The PDK used here is IHP SG13G2 with a modified .lib file: the timing, capacitance and power values were changed, while the .lef, .gds and wire RC files are unchanged. All results below are for the modified .lib, and differ from what the original PDK gives.

**src/rtl/phy_init_ctrl.sv**
```systemverilog
`default_nettype none
// ============================================================================
// Module      : phy_init_ctrl
// Description : Walks a PHY register-write table through the MDIO write engine
//               after power-up, with per-write timeout and bounded retry.
// Revision    : 1.0 - initial release
// ============================================================================
module phy_init_ctrl #(
    parameter int          NUM_CMDS     = 4,
    parameter int          IDX_W        = 4,
    parameter logic [4:0]  PHY_AD       = 5'h01,
    parameter logic [15:0] PWR_WAIT_CYC = 16'd1000,
    parameter logic [15:0] TIMEOUT_CYC  = 16'd128,
    parameter logic [3:0]  GAP_CYC      = 4'd2,
    parameter logic [1:0]  MAX_RETRY    = 2'd2
) (
    input  logic             i_mdc,
    input  logic             i_rst,
    input  logic             i_start,
    input  logic [4:0]       i_cmd_reg_ad,
    input  logic [15:0]      i_cmd_data,
    input  logic             i_write_done,
    output logic [IDX_W-1:0] o_cmd_idx,
    output logic             o_write_en,
    output logic [4:0]       o_phy_ad,
    output logic [4:0]       o_phyreg_ad,
    output logic [15:0]      o_phy_data,
    output logic             o_busy,
    output logic             o_init_done,
    output logic             o_init_err,
    output logic [1:0]       o_retry_cnt
);

    typedef enum logic [2:0] {
        S_IDLE     = 3'd0,
        S_PWR_WAIT = 3'd1,
        S_LOAD     = 3'd2,
        S_WRITE    = 3'd3,
        S_GAP      = 3'd4,
        S_DONE     = 3'd5,
        S_ERR      = 3'd6
    } state_t;

    localparam logic [IDX_W-1:0] c_LAST_IDX = IDX_W'(NUM_CMDS - 1);
    localparam logic [15:0]      c_GAP_LAST = {12'd0, GAP_CYC} - 16'd1;
    localparam logic [15:0]      c_TO_LAST  = TIMEOUT_CYC - 16'd1;
    localparam logic [15:0]      c_PWR_LAST = PWR_WAIT_CYC - 16'd1;

    state_t      r_state;
    logic [15:0] r_timer;
    logic        r_retry;
    logic [15:0] w_timer_inc;

    // Saturating increment so a stuck state can never alias back to zero.
    assign w_timer_inc = (r_timer == 16'hFFFF) ? r_timer : r_timer + 16'd1;
    assign o_phy_ad    = PHY_AD;

    always_ff @(posedge i_mdc) begin
        if (i_rst) begin
            r_state     <= S_IDLE;
            r_timer     <= 16'd0;
            r_retry     <= 1'b0;
            o_cmd_idx   <= '0;
            o_write_en  <= 1'b0;
            o_phyreg_ad <= 5'd0;
            o_phy_data  <= 16'd0;
            o_busy      <= 1'b0;
            o_init_done <= 1'b0;
            o_init_err  <= 1'b0;
            o_retry_cnt <= 2'd0;
        end else begin
            case (r_state)
                S_IDLE, S_DONE, S_ERR: begin
                    if (i_start) begin
                        o_cmd_idx   <= '0;
                        o_retry_cnt <= 2'd0;
                        o_init_done <= 1'b0;
                        o_init_err  <= 1'b0;
                        o_busy      <= 1'b1;
                        r_timer     <= 16'd0;
                        r_retry     <= 1'b0;
                        r_state     <= (PWR_WAIT_CYC == 16'd0) ? S_LOAD : S_PWR_WAIT;
                    end
                end
                S_PWR_WAIT: begin
                    r_timer <= w_timer_inc;
                    if (r_timer == c_PWR_LAST) begin
                        r_state <= S_LOAD;
                    end
                end
                S_LOAD: begin
                    o_phyreg_ad <= i_cmd_reg_ad;
                    o_phy_data  <= i_cmd_data;
                    o_write_en  <= 1'b1;
                    r_timer     <= 16'd0;
                    r_state     <= S_WRITE;
                end
                S_WRITE: begin
                    r_timer <= w_timer_inc;
                    // Done wins over a timeout landing on the same cycle.
                    if (i_write_done) begin
                        o_write_en  <= 1'b0;
                        o_retry_cnt <= 2'd0;
                        r_retry     <= 1'b0;
                        r_timer     <= 16'd0;
                        r_state     <= S_GAP;
                    end else if (r_timer == c_TO_LAST) begin
                        o_write_en <= 1'b0;
                        r_timer    <= 16'd0;
                        if (o_retry_cnt < MAX_RETRY) begin
                            o_retry_cnt <= o_retry_cnt + 2'd1;
                            r_retry     <= 1'b1;
                            r_state     <= S_GAP;
                        end else begin
                            o_init_err <= 1'b1;
                            o_busy     <= 1'b0;
                            r_state    <= S_ERR;
                        end
                    end
                end
                S_GAP: begin
                    r_timer <= w_timer_inc;
                    if (r_timer == c_GAP_LAST) begin
                        r_timer <= 16'd0;
                        if (r_retry) begin
                            r_retry <= 1'b0;
                            r_state <= S_LOAD;
                        end else if (o_cmd_idx == c_LAST_IDX) begin
                            o_init_done <= 1'b1;
                            o_busy      <= 1'b0;
                            r_state     <= S_DONE;
                        end else begin
                            o_cmd_idx <= o_cmd_idx + IDX_W'(1);
                            r_state   <= S_LOAD;
                        end
                    end
                end
                default: begin
                    r_state <= S_IDLE;
                end
            endcase
        end
    end

endmodule
`default_nettype wire

```
**config.mk**
```make
export PLATFORM = ihp-sg13g2
export DESIGN_NAME = phy_init_ctrl
export DESIGN_NICKNAME = d
export VERILOG_FILES = /design/src/rtl/phy_init_ctrl.sv
export SDC_FILE = /design/constraint.sdc
export NUM_CORES = 1
export LEC_CHECK = 0
export ABC_AREA = 1
export BUFFER_PORTS_ARGS = -buffer_cell sg13g2_buf_2
export CAP_MARGIN = 20
export CORE_ASPECT_RATIO = 0.75
export CORE_UTILIZATION = 40
export CTS_BUF_LIST = sg13g2_buf_8
export DETAILED_ROUTE_END_ITERATION = 16
export LIB_FILES = /design/modified/sg13g2_stdcell_typ_1p20V_25C.lib
export PLACE_DENSITY = 0.69
export SLEW_MARGIN = 20
export SYNTH_ARGS = -nofsm -noshare
export SYNTH_HDL_FRONTEND = slang
export SYNTH_SLANG_ARGS = --single-unit
```
**constraint.sdc**
```tcl
create_clock -name i_mdc -period 2.85 [get_ports i_mdc]
set_input_delay 0.285 -clock i_mdc [delete_from_list [all_inputs] [get_ports i_mdc]]
set_output_delay 0.285 -clock i_mdc [all_outputs]
set_load 0.005 [all_outputs]
```
**ihp-sg13g2_excerpts/config.mk**
```make
# Some lines of ihp-sg13g2/config.mk
# The design's config.mk overrides what is set with ?=.
export DONT_USE_CELLS += \
sg13g2_lgcp_1 \
sg13g2_sighold \
sg13g2_slgcp_1 \
sg13g2_dfrbp_2
export IO_PLACER_V ?= Metal2
export IO_PLACER_H ?= Metal3
export CORE_MARGIN ?= 17.5
export PLACE_DENSITY ?= 0.65
export MIN_ROUTING_LAYER    ?= Metal2
export MAX_ROUTING_LAYER    ?= Metal5
```
**ihp-sg13g2_excerpts/tech.lef**
```lef
# Some lines of ihp-sg13g2/lef/sg13g2_tech.lef
LAYER Metal2
  TYPE ROUTING ;
  DIRECTION VERTICAL ;
  PITCH 0.48 ;
  WIDTH 0.20 ;
END Metal2
LAYER Metal3
  TYPE ROUTING ;
  DIRECTION HORIZONTAL ;
  PITCH 0.42 ;
  WIDTH 0.20 ;
END Metal3
LAYER Metal4
  TYPE ROUTING ;
  DIRECTION VERTICAL ;
  PITCH 0.48 ;
  WIDTH 0.20 ;
END Metal4
LAYER Metal5
  TYPE ROUTING ;
  DIRECTION HORIZONTAL ;
  PITCH 0.42 ;
  WIDTH 0.20 ;
END Metal5
# Some lines of ihp-sg13g2/lef/sg13g2_stdcell.lef
SITE CoreSite
  CLASS CORE ;
  SIZE 0.48 BY 3.78 ;
END CoreSite
```
**ihp-sg13g2_excerpts/setRC.tcl**
```tcl
# Some lines of ihp-sg13g2/setRC.tcl
# Resistance in kohm and capacitance in pF, per um of wire. Final timing uses extracted values instead.
set_layer_rc -layer Metal2 -resistance 2.53519E-03 -capacitance 1.69121E-04
set_layer_rc -layer Metal3 -resistance 1.54329E-03 -capacitance 1.82832E-04
set_layer_rc -layer Metal4 -resistance 6.31424E-04 -capacitance 1.66454E-04
set_layer_rc -layer Metal5 -resistance 6.84051E-04 -capacitance 8.57431E-05
set_wire_rc -signal -resistance 2.07259E-03 -capacitance 1.73072E-04
set_wire_rc -clock -resistance 2.48603E-03 -capacitance 1.44812E-04
```
**ihp-sg13g2_excerpts/modified/cells.lib**
```liberty
/* Modified .lib (not the original IHP SG13G2 values) */
/* Excerpt of the modified library that the flow read. It holds, for a selection of cell families,
   the type with the most total area after synthesis of the first run. It also covers part of the
   worst setup path after synthesis of the first run. Delay tables are given for some arcs of that
   path, cut to the rows and columns near its slews and loads. Further tables are examples, with
   their first few index points only. Everything else is left out. */
/* /design/modified/sg13g2_stdcell_typ_1p20V_25C.lib (modified) */
library (sg13g2_stdcell_typ_1p20V_25C) {
  delay_model : table_lookup;
  capacitive_load_unit (1,pf);
  leakage_power_unit : "1pW";
  time_unit : "1ns";
  voltage_unit : "1V";
  nom_voltage : 1.2;
  power_lut_template (POWER_7x7ds1) {
    variable_1 : input_transition_time;
    variable_2 : total_output_net_capacitance;
  }
  lu_table_template (TIMING_DELAY_7x7ds1) {
    variable_1 : input_net_transition;
    variable_2 : total_output_net_capacitance;
  }
  power_lut_template (passive_POWER_7x1ds1) {
    variable_1 : input_transition_time;
  }
  cell (sg13g2_a21oi_1) {
    area : 9.072;
    cell_leakage_power : 93.8711;
    pin (Y) {
      direction : "output";
      function : "!((A1*A2)+B1)";
      timing () {
        related_pin : "A1";
        timing_sense : negative_unate;
        timing_type : combinational;
        cell_rise (TIMING_DELAY_7x7ds1) {
          index_1 ("0.0186, 0.0966, 0.174");
          index_2 ("0.001, 0.0234");
          values ( \
            "0.0272079, 0.103648", \
            "0.0421357, 0.122474", \
            "0.0503072, 0.138302" \
          );
        }
      }
      internal_power () {
        related_pin : "B1";
        rise_power (POWER_7x7ds1) {
          index_1 ("0.0186, 0.0966");
          index_2 ("0.001, 0.0234");
          values ( \
            "0.00238116, 0.00285625", \
            "0.00231805, 0.00259201" \
          );
        }
      }
    }
    pin (A1) {
      direction : "input";
      capacitance : 0.00382768;
    }
    pin (A2) {
      direction : "input";
      capacitance : 0.00387285;
    }
    pin (B1) {
      direction : "input";
      capacitance : 0.00365543;
    }
  }
  cell (sg13g2_and2_1) {
    area : 9.072;
    cell_leakage_power : 78.4377;
    pin (X) {
      direction : "output";
      function : "(A*B)";
      timing () {
        related_pin : "A";
        timing_sense : positive_unate;
        timing_type : combinational;
        cell_rise (TIMING_DELAY_7x7ds1) {
          index_1 ("0.0186, 0.0966, 0.174");
          index_2 ("0.001, 0.0234");
          values ( \
            "0.0430934, 0.0878033", \
            "0.0640167, 0.109359", \
            "0.0777472, 0.123627" \
          );
        }
      }
    }
    pin (A) {
      direction : "input";
      capacitance : 0.00279682;
    }
    pin (B) {
      direction : "input";
      capacitance : 0.00278973;
    }
  }
  cell (sg13g2_buf_1) {
    area : 7.2576;
    cell_leakage_power : 95.9758;
    pin (X) {
      direction : "output";
      function : "A";
    }
    pin (A) {
      direction : "input";
      capacitance : 0.00228602;
    }
  }
  cell (sg13g2_buf_4) {
    area : 14.5152;
    pin (X) {
      direction : "output";
      function : "A";
      timing () {
        related_pin : "A";
        timing_sense : positive_unate;
        timing_type : combinational;
        cell_fall (TIMING_DELAY_7x7ds1) {
          index_1 ("0.0186, 0.0966, 0.174");
          index_2 ("0.001, 0.0936");
          values ( \
            "0.040589, 0.0823199", \
            "0.0648993, 0.107286", \
            "0.0809413, 0.124684" \
          );
        }
      }
    }
    pin (A) {
      direction : "input";
      capacitance : 0.00373917;
    }
  }
  cell (sg13g2_dfrbpq_1) {
    area : 48.9888;
    cell_leakage_power : 311.415;
    pin (Q) {
      direction : "output";
      function : "IQ";
      timing () {
        related_pin : "CLK";
        timing_sense : non_unate;
        timing_type : rising_edge;
        cell_rise (TIMING_DELAY_7x7ds1) {
          index_1 ("0.0186, 0.0966, 0.174");
          index_2 ("0.0234, 0.039");
          values ( \
            "0.21934, 0.262223", \
            "0.257105, 0.300103", \
            "0.282398, 0.325384" \
          );
        }
      }
    }
    pin (CLK) {
      direction : "input";
      capacitance : 0.00318513;
      internal_power () {
        rise_power (passive_POWER_7x1ds1) {
          index_1 ("0.0186, 0.0966, 0.174");
          values ( \
            "0.0128143, 0.0123662, 0.0123968" \
          );
        }
      }
    }
    pin (D) {
      direction : "input";
      capacitance : 0.00163256;
    }
    pin (RESET_B) {
      direction : "input";
      capacitance : 0.00584966;
    }
    ff (IQ,IQN) {
      clear : "RESET_B'";
      clocked_on : "CLK";
      next_state : "D";
    }
  }
  cell (sg13g2_inv_1) {
    area : 5.4432;
    cell_leakage_power : 30.2415;
    pin (Y) {
      direction : "output";
      function : "!(A)";
      timing () {
        related_pin : "A";
        timing_sense : negative_unate;
        timing_type : combinational;
        cell_rise (TIMING_DELAY_7x7ds1) {
          index_1 ("0.0186, 0.0966, 0.174");
          index_2 ("0.001, 0.0234, 0.039");
          values ( \
            "0.0117219, 0.0483912, 0.0730381", \
            "0.022705, 0.072606, 0.0982349", \
            "0.0281918, 0.0917871, 0.120405" \
          );
        }
      }
    }
    pin (A) {
      direction : "input";
      capacitance : 0.00321154;
    }
  }
  cell (sg13g2_nand2_1) {
    area : 7.2576;
    cell_leakage_power : 69.0588;
    pin (Y) {
      direction : "output";
      function : "!(A*B)";
      timing () {
        related_pin : "A";
        timing_sense : negative_unate;
        timing_type : combinational;
        cell_rise (TIMING_DELAY_7x7ds1) {
          index_1 ("0.0186, 0.0966, 0.174");
          index_2 ("0.001, 0.0234");
          values ( \
            "0.0143123, 0.054722", \
            "0.0275345, 0.0815932", \
            "0.034133, 0.102884" \
          );
        }
        cell_fall (TIMING_DELAY_7x7ds1) {
          index_1 ("0.0186, 0.0966");
          index_2 ("0.001, 0.0234, 0.039");
          values ( \
            "0.0189941, 0.0782095, 0.118366", \
            "0.0333467, 0.104327, 0.145012" \
          );
        }
      }
      internal_power () {
        related_pin : "B";
        rise_power (POWER_7x7ds1) {
          index_1 ("0.0186, 0.0966");
          index_2 ("0.001, 0.0234, 0.039");
          values ( \
            "0.00180306, 0.00193944, 0.00191662", \
            "0.00166205, 0.00181361, 0.00181841" \
          );
        }
      }
    }
    pin (A) {
      direction : "input";
      capacitance : 0.00380943;
    }
    pin (B) {
      direction : "input";
      capacitance : 0.00393112;
    }
  }
  cell (sg13g2_nand2_2) {
    area : 10.8864;
    pin (Y) {
      direction : "output";
      function : "!(A*B)";
      timing () {
        related_pin : "A";
        timing_sense : negative_unate;
        timing_type : combinational;
        cell_fall (TIMING_DELAY_7x7ds1) {
          index_1 ("0.0966, 0.174");
          index_2 ("0.001, 0.0468");
          values ( \
            "0.0306584, 0.107028", \
            "0.0380894, 0.129681" \
          );
        }
      }
    }
    pin (A) {
      direction : "input";
      capacitance : 0.00738094;
    }
    pin (B) {
      direction : "input";
      capacitance : 0.00754133;
    }
  }
  cell (sg13g2_nor2_1) {
    area : 7.2576;
    cell_leakage_power : 65.5096;
    pin (Y) {
      direction : "output";
      function : "!(A+B)";
    }
    pin (A) {
      direction : "input";
      capacitance : 0.00386166;
    }
    pin (B) {
      direction : "input";
      capacitance : 0.00370721;
    }
  }
  cell (sg13g2_nor2b_2) {
    area : 12.7008;
    pin (Y) {
      direction : "output";
      function : "!(A+!B_N)";
      timing () {
        related_pin : "A";
        timing_sense : negative_unate;
        timing_type : combinational;
        cell_rise (TIMING_DELAY_7x7ds1) {
          index_1 ("0.0186, 0.0966, 0.174");
          index_2 ("0.001, 0.0468");
          values ( \
            "0.0218125, 0.118512", \
            "0.0364268, 0.143593", \
            "0.0438093, 0.167434" \
          );
        }
      }
    }
    pin (A) {
      direction : "input";
      capacitance : 0.007203;
    }
    pin (B_N) {
      direction : "input";
      capacitance : 0.0034042;
    }
  }
  cell (sg13g2_o21ai_1) {
    area : 9.072;
    cell_leakage_power : 64.5864;
    pin (Y) {
      direction : "output";
      function : "!((A1+A2)*B1)";
      timing () {
        related_pin : "A1";
        timing_sense : negative_unate;
        timing_type : combinational;
        cell_rise (TIMING_DELAY_7x7ds1) {
          index_1 ("0.0186, 0.0966");
          index_2 ("0.001, 0.0234, 0.039");
          values ( \
            "0.0655047, 0.219154, 0.324364", \
            "0.0934413, 0.250911, 0.356399" \
          );
        }
      }
    }
    pin (A1) {
      direction : "input";
      capacitance : 0.00377614;
    }
    pin (A2) {
      direction : "input";
      capacitance : 0.00374147;
    }
    pin (B1) {
      direction : "input";
      capacitance : 0.00359479;
    }
  }
  cell (sg13g2_or2_2) {
    area : 10.8864;
    cell_leakage_power : 77.3347;
    pin (X) {
      direction : "output";
      function : "(A+B)";
      timing () {
        related_pin : "A";
        timing_sense : positive_unate;
        timing_type : combinational;
        cell_rise (TIMING_DELAY_7x7ds1) {
          index_1 ("0.0186, 0.0966, 0.174");
          index_2 ("0.001, 0.0468");
          values ( \
            "0.0519304, 0.107786", \
            "0.0843352, 0.14079", \
            "0.106472, 0.164598" \
          );
        }
      }
    }
    pin (A) {
      direction : "input";
      capacitance : 0.00341397;
    }
    pin (B) {
      direction : "input";
      capacitance : 0.00317425;
    }
  }
  cell (sg13g2_tiehi) {
    area : 7.2576;
    cell_leakage_power : 31.3557;
    pin (L_HI) {
      direction : "output";
      function : "1";
    }
  }
  cell (sg13g2_xnor2_1) {
    area : 14.5152;
    cell_leakage_power : 85.6975;
    pin (Y) {
      direction : "output";
      function : "!(A^B)";
      timing () {
        related_pin : "A";
        timing_sense : non_unate;
        timing_type : combinational;
        cell_rise (TIMING_DELAY_7x7ds1) {
          index_1 ("0.0186, 0.0966, 0.174");
          index_2 ("0.001, 0.0234, 0.039");
          values ( \
            "0.0359014, 0.123034, 0.182389", \
            "0.0540789, 0.144265, 0.20386", \
            "0.0653712, 0.162602, 0.222712" \
          );
        }
      }
    }
    pin (A) {
      direction : "input";
      capacitance : 0.00640884;
    }
    pin (B) {
      direction : "input";
      capacitance : 0.00580067;
    }
  }
}
```
The following results are with the modified .lib, not the original.
* Word-level counts from Yosys, hierarchy flattened *
Index checks and enable logic that the tools add are counted.

storage, ports and cells
  flip-flop bits (word level) = 51
  word-level logic and storage cells = 103
  input bits = 25
  output and inout port bits = 36

cells by class
  multiplexer cells = 50
  order comparisons = 1
  equal/unequal tests = 22
  reduce and logical (&&, ||, !) cells = 16
  add/subtract/negate cells = 3

operators with widths
  kind                     number
  $mux W16                 5
  $pmux W16 S5             1
  $mux W3                  7
  $mux W1                  20
  $reduce_and A5 Y1        4
  $ne A2 B2 Y1 const B     9
  $add A16 B1 Y16 const B  1
  $eq A16 B1 Y1 const B    1
  $eq A16 B10 Y1 const B   1
  $eq A16 B16 Y1 const B   1
  $eq A16 B7 Y1 const B    1
  $mux W4                  4
  $pmux W3 S5              1
  $mux W2                  5
  $eq A3 B3 Y1 const B     3
  $pmux W4 S2              1
  $reduce_and A4 Y1        2
  $reduce_and A8 Y1        1
  $eq A3 B2 Y1 const B     2
  $ne A3 B3 Y1 const B     2
  $pmux W1 S2              3
  $pmux W1 S3              2
  $reduce_bool A2 Y1       3
  $reduce_bool A5 Y1       1
  other kinds (10)         11

* Logic depth before layout (Yosys ltp) *
Gate-level depths: netlist of the first run.

  depth after elaboration = 5
  gate-level depth with buffers = 13
  mapped depth without buffers = 13

* Worst setup path after synthesis of the first run *
Ideal clock, no wire load.

  kind = register to register
  from = register r_timer[0]
  to = register r_timer[7]
  arrival = 1.034 ns
  period minus slack after synthesis = 1.152 ns
  slack = 1.698 ns
  library setup time = 0.118 ns
  path buffers = 1
  data required time = 2.732 ns
  stages on the path, launching flop included = 12
  cell sequence = dfrbpq_1 > nand2_2 > nor2b_2 > nand4_1 > nor2b_2 > nand4_1 > nor2b_2 > nand4_1 > buf_4 > nand2_1 > nand2_1 > a21oi_1

on the way
  word-level cells in the longest chain between the ends = 5
  elaborated cells between the ends (all ways) = 9
  those cells by class = add/sub (1); eq/ne (3); mux (5)

RTL lines
  what                                               line  source
  start: declaration                                 50    logic [15:0] r_timer;
  start signal: assignment                           86    r_timer <= w_timer_inc;
  start signal: assignment                           99    r_timer <= w_timer_inc;
  start signal: assignment                           122   r_timer <= w_timer_inc;
  $add A16 B1 Y16 or $eq A16 B16 Y1 (tied branches)  55    assign w_timer_inc = (r_timer == 16'hFFFF) ? r_timer : r_timer + 16'd1;
  $mux W16                                           55
  $mux W16                                           107   end else if (r_timer == c_TO_LAST) begin
  $mux W16                                           101   if (i_write_done) begin
  $pmux W16 S5 *                                     72    case (r_state)

Mark *: on every way between the ends. The rest lies on a longest branch, timed or not.
A chain may end at the register's enable or synchronous reset.

* Worst setup path after layout of the first run *
  from = register r_timer[0]
  to = register r_timer[3]

Same word-level chain as after synthesis.

* The excerpt's cells in the synthesized netlist of the first run *
instances and area
  cell type                      number  total area (µm²)
  dfrbpq_1                       51      2,498.4
  nand2_1                        84      609.6
  a21oi_1                        57      517.1
  inv_1                          56      304.8
  o21ai_1                        24      217.7
  xnor2_1                        11      159.7
  nor2_1                         19      137.9
  buf_1                          13      94.3
  buf_4                          3       43.5
  nor2b_2                        3       38.1
  and2_1                         2       18.1
  nand2_2                        1       10.9
  or2_2                          1       10.9
  tiehi                          1       7.3
  types not in the excerpt (14)  48      484.4
  all cells                      374     5,152.9

* Worst setup path after synthesis of the first run, arc by arc *
Ideal clock, no wire load.

start of the path
  kind = register to register
  clock arrival at the launching flip-flop = 0.0000 ns

arcs
  cell type  pins    transitions  slew at the input (ns)  fanout  load capacitance (pF)  cell delay (ns)
  dfrbpq_1   CLK->Q  rise->rise   0.0000                  5       0.0254                 0.2158
  nand2_2    A->Y    rise->fall   0.1100                  2       0.0108                 0.0489
  nor2b_2    A->Y    fall->rise   0.0374                  4       0.0168                 0.0595
  nand4_1    A->Y    rise->fall   0.0630                  4       0.0198                 0.1420
  nor2b_2    A->Y    fall->rise   0.1559                  4       0.0169                 0.0837
  nand4_1    A->Y    rise->fall   0.0755                  2       0.0128                 0.1091
  nor2b_2    A->Y    fall->rise   0.1131                  3       0.0135                 0.0683
  nand4_1    A->Y    rise->fall   0.0621                  5       0.0186                 0.1358
  buf_4      A->X    fall->fall   0.1484                  10      0.0375                 0.0927
  nand2_1    A->Y    fall->rise   0.0306                  1       0.0039                 0.0218
  nand2_1    A->Y    rise->fall   0.0200                  1       0.0039                 0.0268
  a21oi_1    A1->Y   fall->rise   0.0221                  1       0.0016                 0.0300

end of the path
  arrival = 1.0345 ns
  data required time = 2.7324 ns
  slack = 1.6979 ns

The following results are with the modified .lib, not the original.
==> results of run 1 <==
power by group:
part / total, mW / switching, mW / internal [mW]
combinational: 0.541 / 0.333 / 0.208
clock: 0.477 / 0.196 / 0.281
sequential: 1.40 / 0.0544 / 1.35
cells in the mapped netlist:
| master | n |
|---|---|
| and2_1 | 2 |
| nand3_1 | 7 |
| nor3_1 | 8 |
| o21ai_1 | 24 |
| inv_1 | 56 |
| nand2b_1 | 14 |
| a21o_1 | 1 |
| nand3b_1 | 1 |
| nand2_2 | 1 |
| nor2b_1 | 1 |
| a221oi_1 | 1 |
| or2_1 | 1 |
| xnor2_1 | 11 |
| buf_1 | 13 |
| nor4_1 | 4 |
| nor2_1 | 19 |
| dfrbpq_1 | 51 |
| tiehi | 1 |
| buf_4 | 3 |
| nand4_1 | 6 |
| nor2b_2 | 3 |
| dlygate4sd2_1 | 1 |
| buf_8 | 1 |
| or2_2 | 1 |
| a21oi_1 | 57 |
| tielo | 1 |
| nand2_1 | 84 |
| buf_2 | 1 |
worst paths after layout:
check / start / end / slack (ns)
max reg2reg: r_timer[0] / r_timer[3] / 1.40
max: r_timer[0] / r_timer[3] / 1.40
min reg2reg: o_phy_data[7] / o_phy_data[7] / 0.25
min: o_phy_data[7] / o_phy_data[7] / 0.25
registers in the layout, indices dropped and copies added, names as in the netlist:
signal / count
o_busy: 1
o_phyreg_ad: 5
r_timer: 16
o_init_done: 1
o_phy_data: 16
r_state: 3
o_retry_cnt: 2
o_write_en: 1
r_retry: 1
o_init_err: 1
o_cmd_idx: 4
stage by stage:
| step | power [mW] | hold WS, ns | util [%] | area (µm²) |
|---|---|---|---|---|
| 2_1_floorplan | 1.770 | 0.2387 | - | 5545 |
| 3_3_place_gp | 1.946 | 0.2382 | 48.43 | 5975 |
| 3_5_place_dp | 1.954 | 0.2404 | 48.43 | 5975 |
| 4_1_cts | 2.440 | 0.2466 | 50.37 | 6214 |
| 5_1_grt | 2.533 | 0.2574 | 50.37 | 6214 |
| 6_report | 2.420 | 0.2450 | 50.37 | 6214 |
layout make-up:
class	instances	area, µm²	share of cell area (%)
inverter	56	304.8	4.905
clock inverter	5	27.22	0.4380
timing repair buffer	71	615.1	9.898
multi-input combinational	246	2150	34.60
sequential	51	2498	40.20
tie	56	406.4	6.540
clock buffer	9	212.3	3.416
logic make-up after synthesis:
| logic type | Yosys count | share of synthesized area [%] |
|---|---|---|
| AO/OA/AOI/OAI | 83 | 14.79 |
| XOR/XNOR | 11 | 3.099 |
| flip-flops | 51 | 48.49 |
| buffers and inverters | 75 | 9.507 |
| other | 2 | 0.2817 |
| AND/OR/NAND/NOR | 152 | 23.84 |
routing by layer:
metal | vias up | wire length [µm] | track usage, %
Metal5 | - | 0 | 0
Metal4 | 0 | 73 | 0
Metal3 | 17 | 4333 | 9.296
Metal2 | 1107 | 4955 | 14.49
Metal1 | 1405 | - | -
critical path, cell delays in order, from the launching register on:
cell and delay (ns):
dfrbpq_1 0.24, nand2_2 0.05, nor2b_2 0.07, nand4_1 0.17, nor2b_2 0.11, nand4_1 0.13, nor2b_2 0.08, nand4_1 0.22
buf_1 0.14, nand2_1 0.03, nand2_1 0.04, a21oi_1 0.03
==> flow_summary.yaml, run 1 <==
detailed_routing:
  wire_per_inst_um: 18.95
  drcViolationCount: 0
  ant_nets: 0
  routed_via_density: 5.119
  dr.first_iter.drc_count: 135
  drtPass1Iterations: 4
  wirelength_um: 9362
  vias: 2529
worst_setup_path:
  startpoint_type: "flop"
  crit_type: "flop to flop"
  cp_data_arrival_time_ns: 1.44
  worst_setup_path_end_kind: "flop"
  reg2regPathDepth: 11
  required_ns: 2.84
  critPathMaxFanout: 8
yosys:
  ys_types: 28
  ys_seq_area_share_pct: 48.49
  synthTopCellsByArea: "dfrbpq_1 48%, nand2_1 12%, a21oi_1 10%"
  synth_seq_cells: 51
  synth.avg_cell_area_um2: 13.78
  synth_top_area_cell: "dfrbpq_1"
  yosysTopAreaCellShare_pct: 48.49
  ys_warn_count: 1
  synthCells: 374
  synth_area_mm2: 0.005153
placed_design:
  preCtsSetupSlack_ns: 1.409
  place_inst: 480
  place_congestion: 0.4967
  port_buffers: 55
  hpwlAfterDp_um: 7525
clock_tree:
  cts_tree: "done"
  ctsHoldBuffers: 0
  cts_sinks: 51
  clk_pin_slew_worst_paths_ns: 0.02
  clockRootBuffer: "buf_8"
  ctsResizeCount: 0
  insertion_delay_ns: 0.11
  clockBufferDepth: 2
  postCtsSetupBuffers: 0
  cts_buffers: 9
  cts-htree-levels: 3
global_routing:
  grt-ovfl-total: 0
  grt_pass1_wl_um: 14790
  grt_pass1_vias: 2579
  antenna_found_initial: 0
  grt_start_max_net_pins: 9
  grt_use_total_pct: 5.778
hold_path:
  min_path_cells: 2
  hp-class: "flop to flop"
timing:
  fin_crit_ns: 1.452
  setup_viol: 0
  fin_skew_ns: 0.003198
  hold_violations: 0
  rsz0062_at_grt: "no"
  finalWorstSetupSlack_ns: 1.398
  drv_fanout: 0
  maxSlewHeadroom_pct: 89.81
  max_freq_ghz: 0.6889
  tightest_slew_ns: 0.2556
  fin_crit_sh_pct: 50.93
  slew_violations: 0
  setup_total_negative_slack_ns: 0
floorplan:
  coreArea_mm2: 0.01234
  die_area_mm2: 0.02214
  rows: 25
  fp.dieH_um: 133.3
  start_util_pct: 41.76
  taps: 0
  num_io_pins: 61
  fp.dieW_um: 166.1
finish:
  final_common_cell: "nand2_1"
  fillCellCount: 739
  fin_cells: 494
  final_layout_size_suffix_gt1_share_pct: 13.97
  layout_common_cells: "84 x nand2_1, 61 x inv_1, 57 x a21oi_1"
  syn2layout_area_growth_pct: 20.60
  diodes: 0
  final_net_count: 516
pwr:
  p_leak_nw: 232.6
  powerDensity_mw_per_mm2: 389.4
  vdd_drop_max_mv: 7.011
run_status:
  status: "finished clean"
run:
  maxCapViolations: 0
No activity file was read; power rests on OpenSTA's default activity.
==> run 2: changes to the inputs <==
- PLACE_DENSITY: 0.69 -> 0.72
- clock period: 2.85 -> 1.3 ns (I/O delays scaled with it)
The following results are with the modified .lib, not the original.
==> run 2 against run 1 <==
Highest routed layer unchanged. Wire length rose by 2.5%. Clock skew is 0.00079 ns higher. Count of clock-buffer cells in the layout did not move. Sequential power grew 120%. Flip-flop and latch count unchanged. Core utilization up 0.62 points. Cell area grew 1.2%.
==> flow_summary.yaml, run 2 (synthesized netlist as in run 1, its figures left out) <==
floorplan:
  taps: 0
  die_area_mm2: 0.02214
  fp.dieH_um: 133.3
  num_io_pins: 61
  fp.dieW_um: 166.1
  coreArea_mm2: 0.01234
  rows: 25
  start_util_pct: 41.76
timing:
  rsz0062_at_grt: "no"
  drv_fanout: 0
  fin_crit_sh_pct: 89.55
  hold_violations: 0
  tightest_slew_ns: 0.1884
  setup_viol: 0
  max_freq_ghz: 0.8590
  finalWorstSetupSlack_ns: 0.1358
  fin_skew_ns: 0.003986
  slew_violations: 0
  setup_total_negative_slack_ns: 0
  maxSlewHeadroom_pct: 92.49
  fin_crit_ns: 1.164
detailed_routing:
  routed_via_density: 5.137
  wire_per_inst_um: 19.03
  drtPass1Iterations: 4
  dr.first_iter.drc_count: 118
  vias: 2589
  ant_nets: 0
  wirelength_um: 9592
  drcViolationCount: 0
worst_setup_path:
  critical_path.top_delay_family: "simple AND/OR/NAND/NOR gates"
  path_cells: "nand2_2, nor2b_2, nand4_1, buf_1, inv_1, nand3_1, nand2_1, inv_1, nor2_1, nand2_1, inv_1, nand2b_1, a21oi_1"
  crit_top_cell: "inv_1"
  worst_path_max_delay_cell: "dfrbpq_1"
  critPathMaxFanout: 4
  slowest_delay_ns: 0.24
  required_ns: 1.29
  cp_data_arrival_time_ns: 1.15
  crit_type: "flop to flop"
  path_buf_inv: 4
  worst_setup_path_end_kind: "flop"
  startpoint_type: "flop"
run_status:
  status: "finished clean"
placed_design:
  preCtsSetupSlack_ns: 0.09043
  place_inst: 489
  dpl-instance-area_mm2: 0.006040
  hpwlAfterDp_um: 7699
  place_congestion: 0.4954
  port_buffers: 55
pwr:
  switching_share_pct: 24.34
  p_sw_mw: 1.303
  vdd_drop_max_mv: 8.634
  clkPwrFrac_pct: 19.6
  sequentialPowerShare_pct: 57.5
  internal_power_mw: 4.051
  comb_power_share_pct: 22.9
  p_leak_nw: 227.4
  powerDensity_mw_per_mm2: 851.2
hold_path:
  hp-class: "input port to flop"
clock_tree:
  insertion_delay_ns: 0.11
  ctsHoldBuffers: 0
  clockBufferDepth: 2
  cts_tree: "done"
  cts_buffers: 9
  cts-htree-levels: 3
  cts_sinks: 51
  clk_pin_slew_worst_paths_ns: 0.02
  clockRootBuffer: "buf_8"
finish:
  final_net_count: 526
  syn2layout_area_growth_pct: 22.08
  final_layout_size_suffix_gt1_share_pct: 14.09
  final_cell_area_mm2: 0.006291
  diodes: 0
  final_common_cell: "nand2_1"
  top_regs: "o_phy_data x16, r_timer x16, o_phyreg_ad x5"
  fin_cells: 504
  layout_common_cells: "84 x nand2_1, 61 x inv_1, 57 x a21oi_1"
global_routing:
  antenna_found_initial: 0
  grt_pass1_vias: 2629
  grt_pass1_wl_um: 15310
  grt_start_max_net_pins: 9
  grt-ovfl-total: 0
  grt_use_total_pct: 5.908
run:
  maxCapViolations: 0
==> run 2: metal layers <==
layer / vias up / GRT usage [%] / wire [µm]
Metal5: - / 0 / 0
Metal4: 0 / 0 / 99
Metal3: 25 / 9.528 / 4303
Metal2: 1140 / 14.79 / 5189
Metal1: 1424 / - / -
==> run 2: layout make-up <==
| class | count | area (µm²) |
|---|---|---|
| Clock buffer | 9 | 212.3 |
| Clock inverter | 5 | 27.22 |
| Fill cell | 759 | 6047 |
| Inverter | 56 | 304.8 |
| Multi-Input combinational cell | 246 | 2150 |
| Sequential cell | 51 | 2500 |
| Tie cell | 56 | 406.4 |
| Timing Repair Buffer | 81 | 689.5 |
==> run 2: what timing repair did <==
item,4_1_cts,5_1_grt
endpoints found under the setup margin,0,13
resized for setup,0,2
setup buffers,0,1
==> run 2: path summary, 6_finish.rpt <==
path	start	endpoint	slack, ns	cells past startpoint
worst min-delay path	i_start	o_init_err	0.15	2
worst min register to register	o_phy_data[9]	o_phy_data[9]	0.24	2
worst max register to register	r_timer[1]	r_state[0]	0.14	13
worst max-delay path	r_timer[1]	r_state[0]	0.14	13
==> run 2: metrics by stage <==
| step | power [mW] | util, % | hold WS (ns) |
|---|---|---|---|
| final | 5.355 | 50.99 | 0.1519 |
| after global routing | 5.609 | 50.99 | 0.1479 |
| after CTS | 5.381 | 50.90 | 0.1442 |
| after detailed placement | 4.317 | 48.96 | 0.2402 |
| after global placement | 4.285 | 48.96 | 0.2386 |
| after floorplan | 3.881 | - | 0.1907 |
==> run 2: power groups by stage <==
stage | logic, mW | clock network, mW | registers, mW
after floorplan | 0.805 | 0 | 3.08
after global placement | 1.20 | 0 | 3.08
after detailed placement | 1.22 | 0 | 3.09
after CTS | 1.23 | 1.07 | 3.08
after global routing | 1.38 | 1.13 | 3.10
final | 1.23 | 1.05 | 3.08
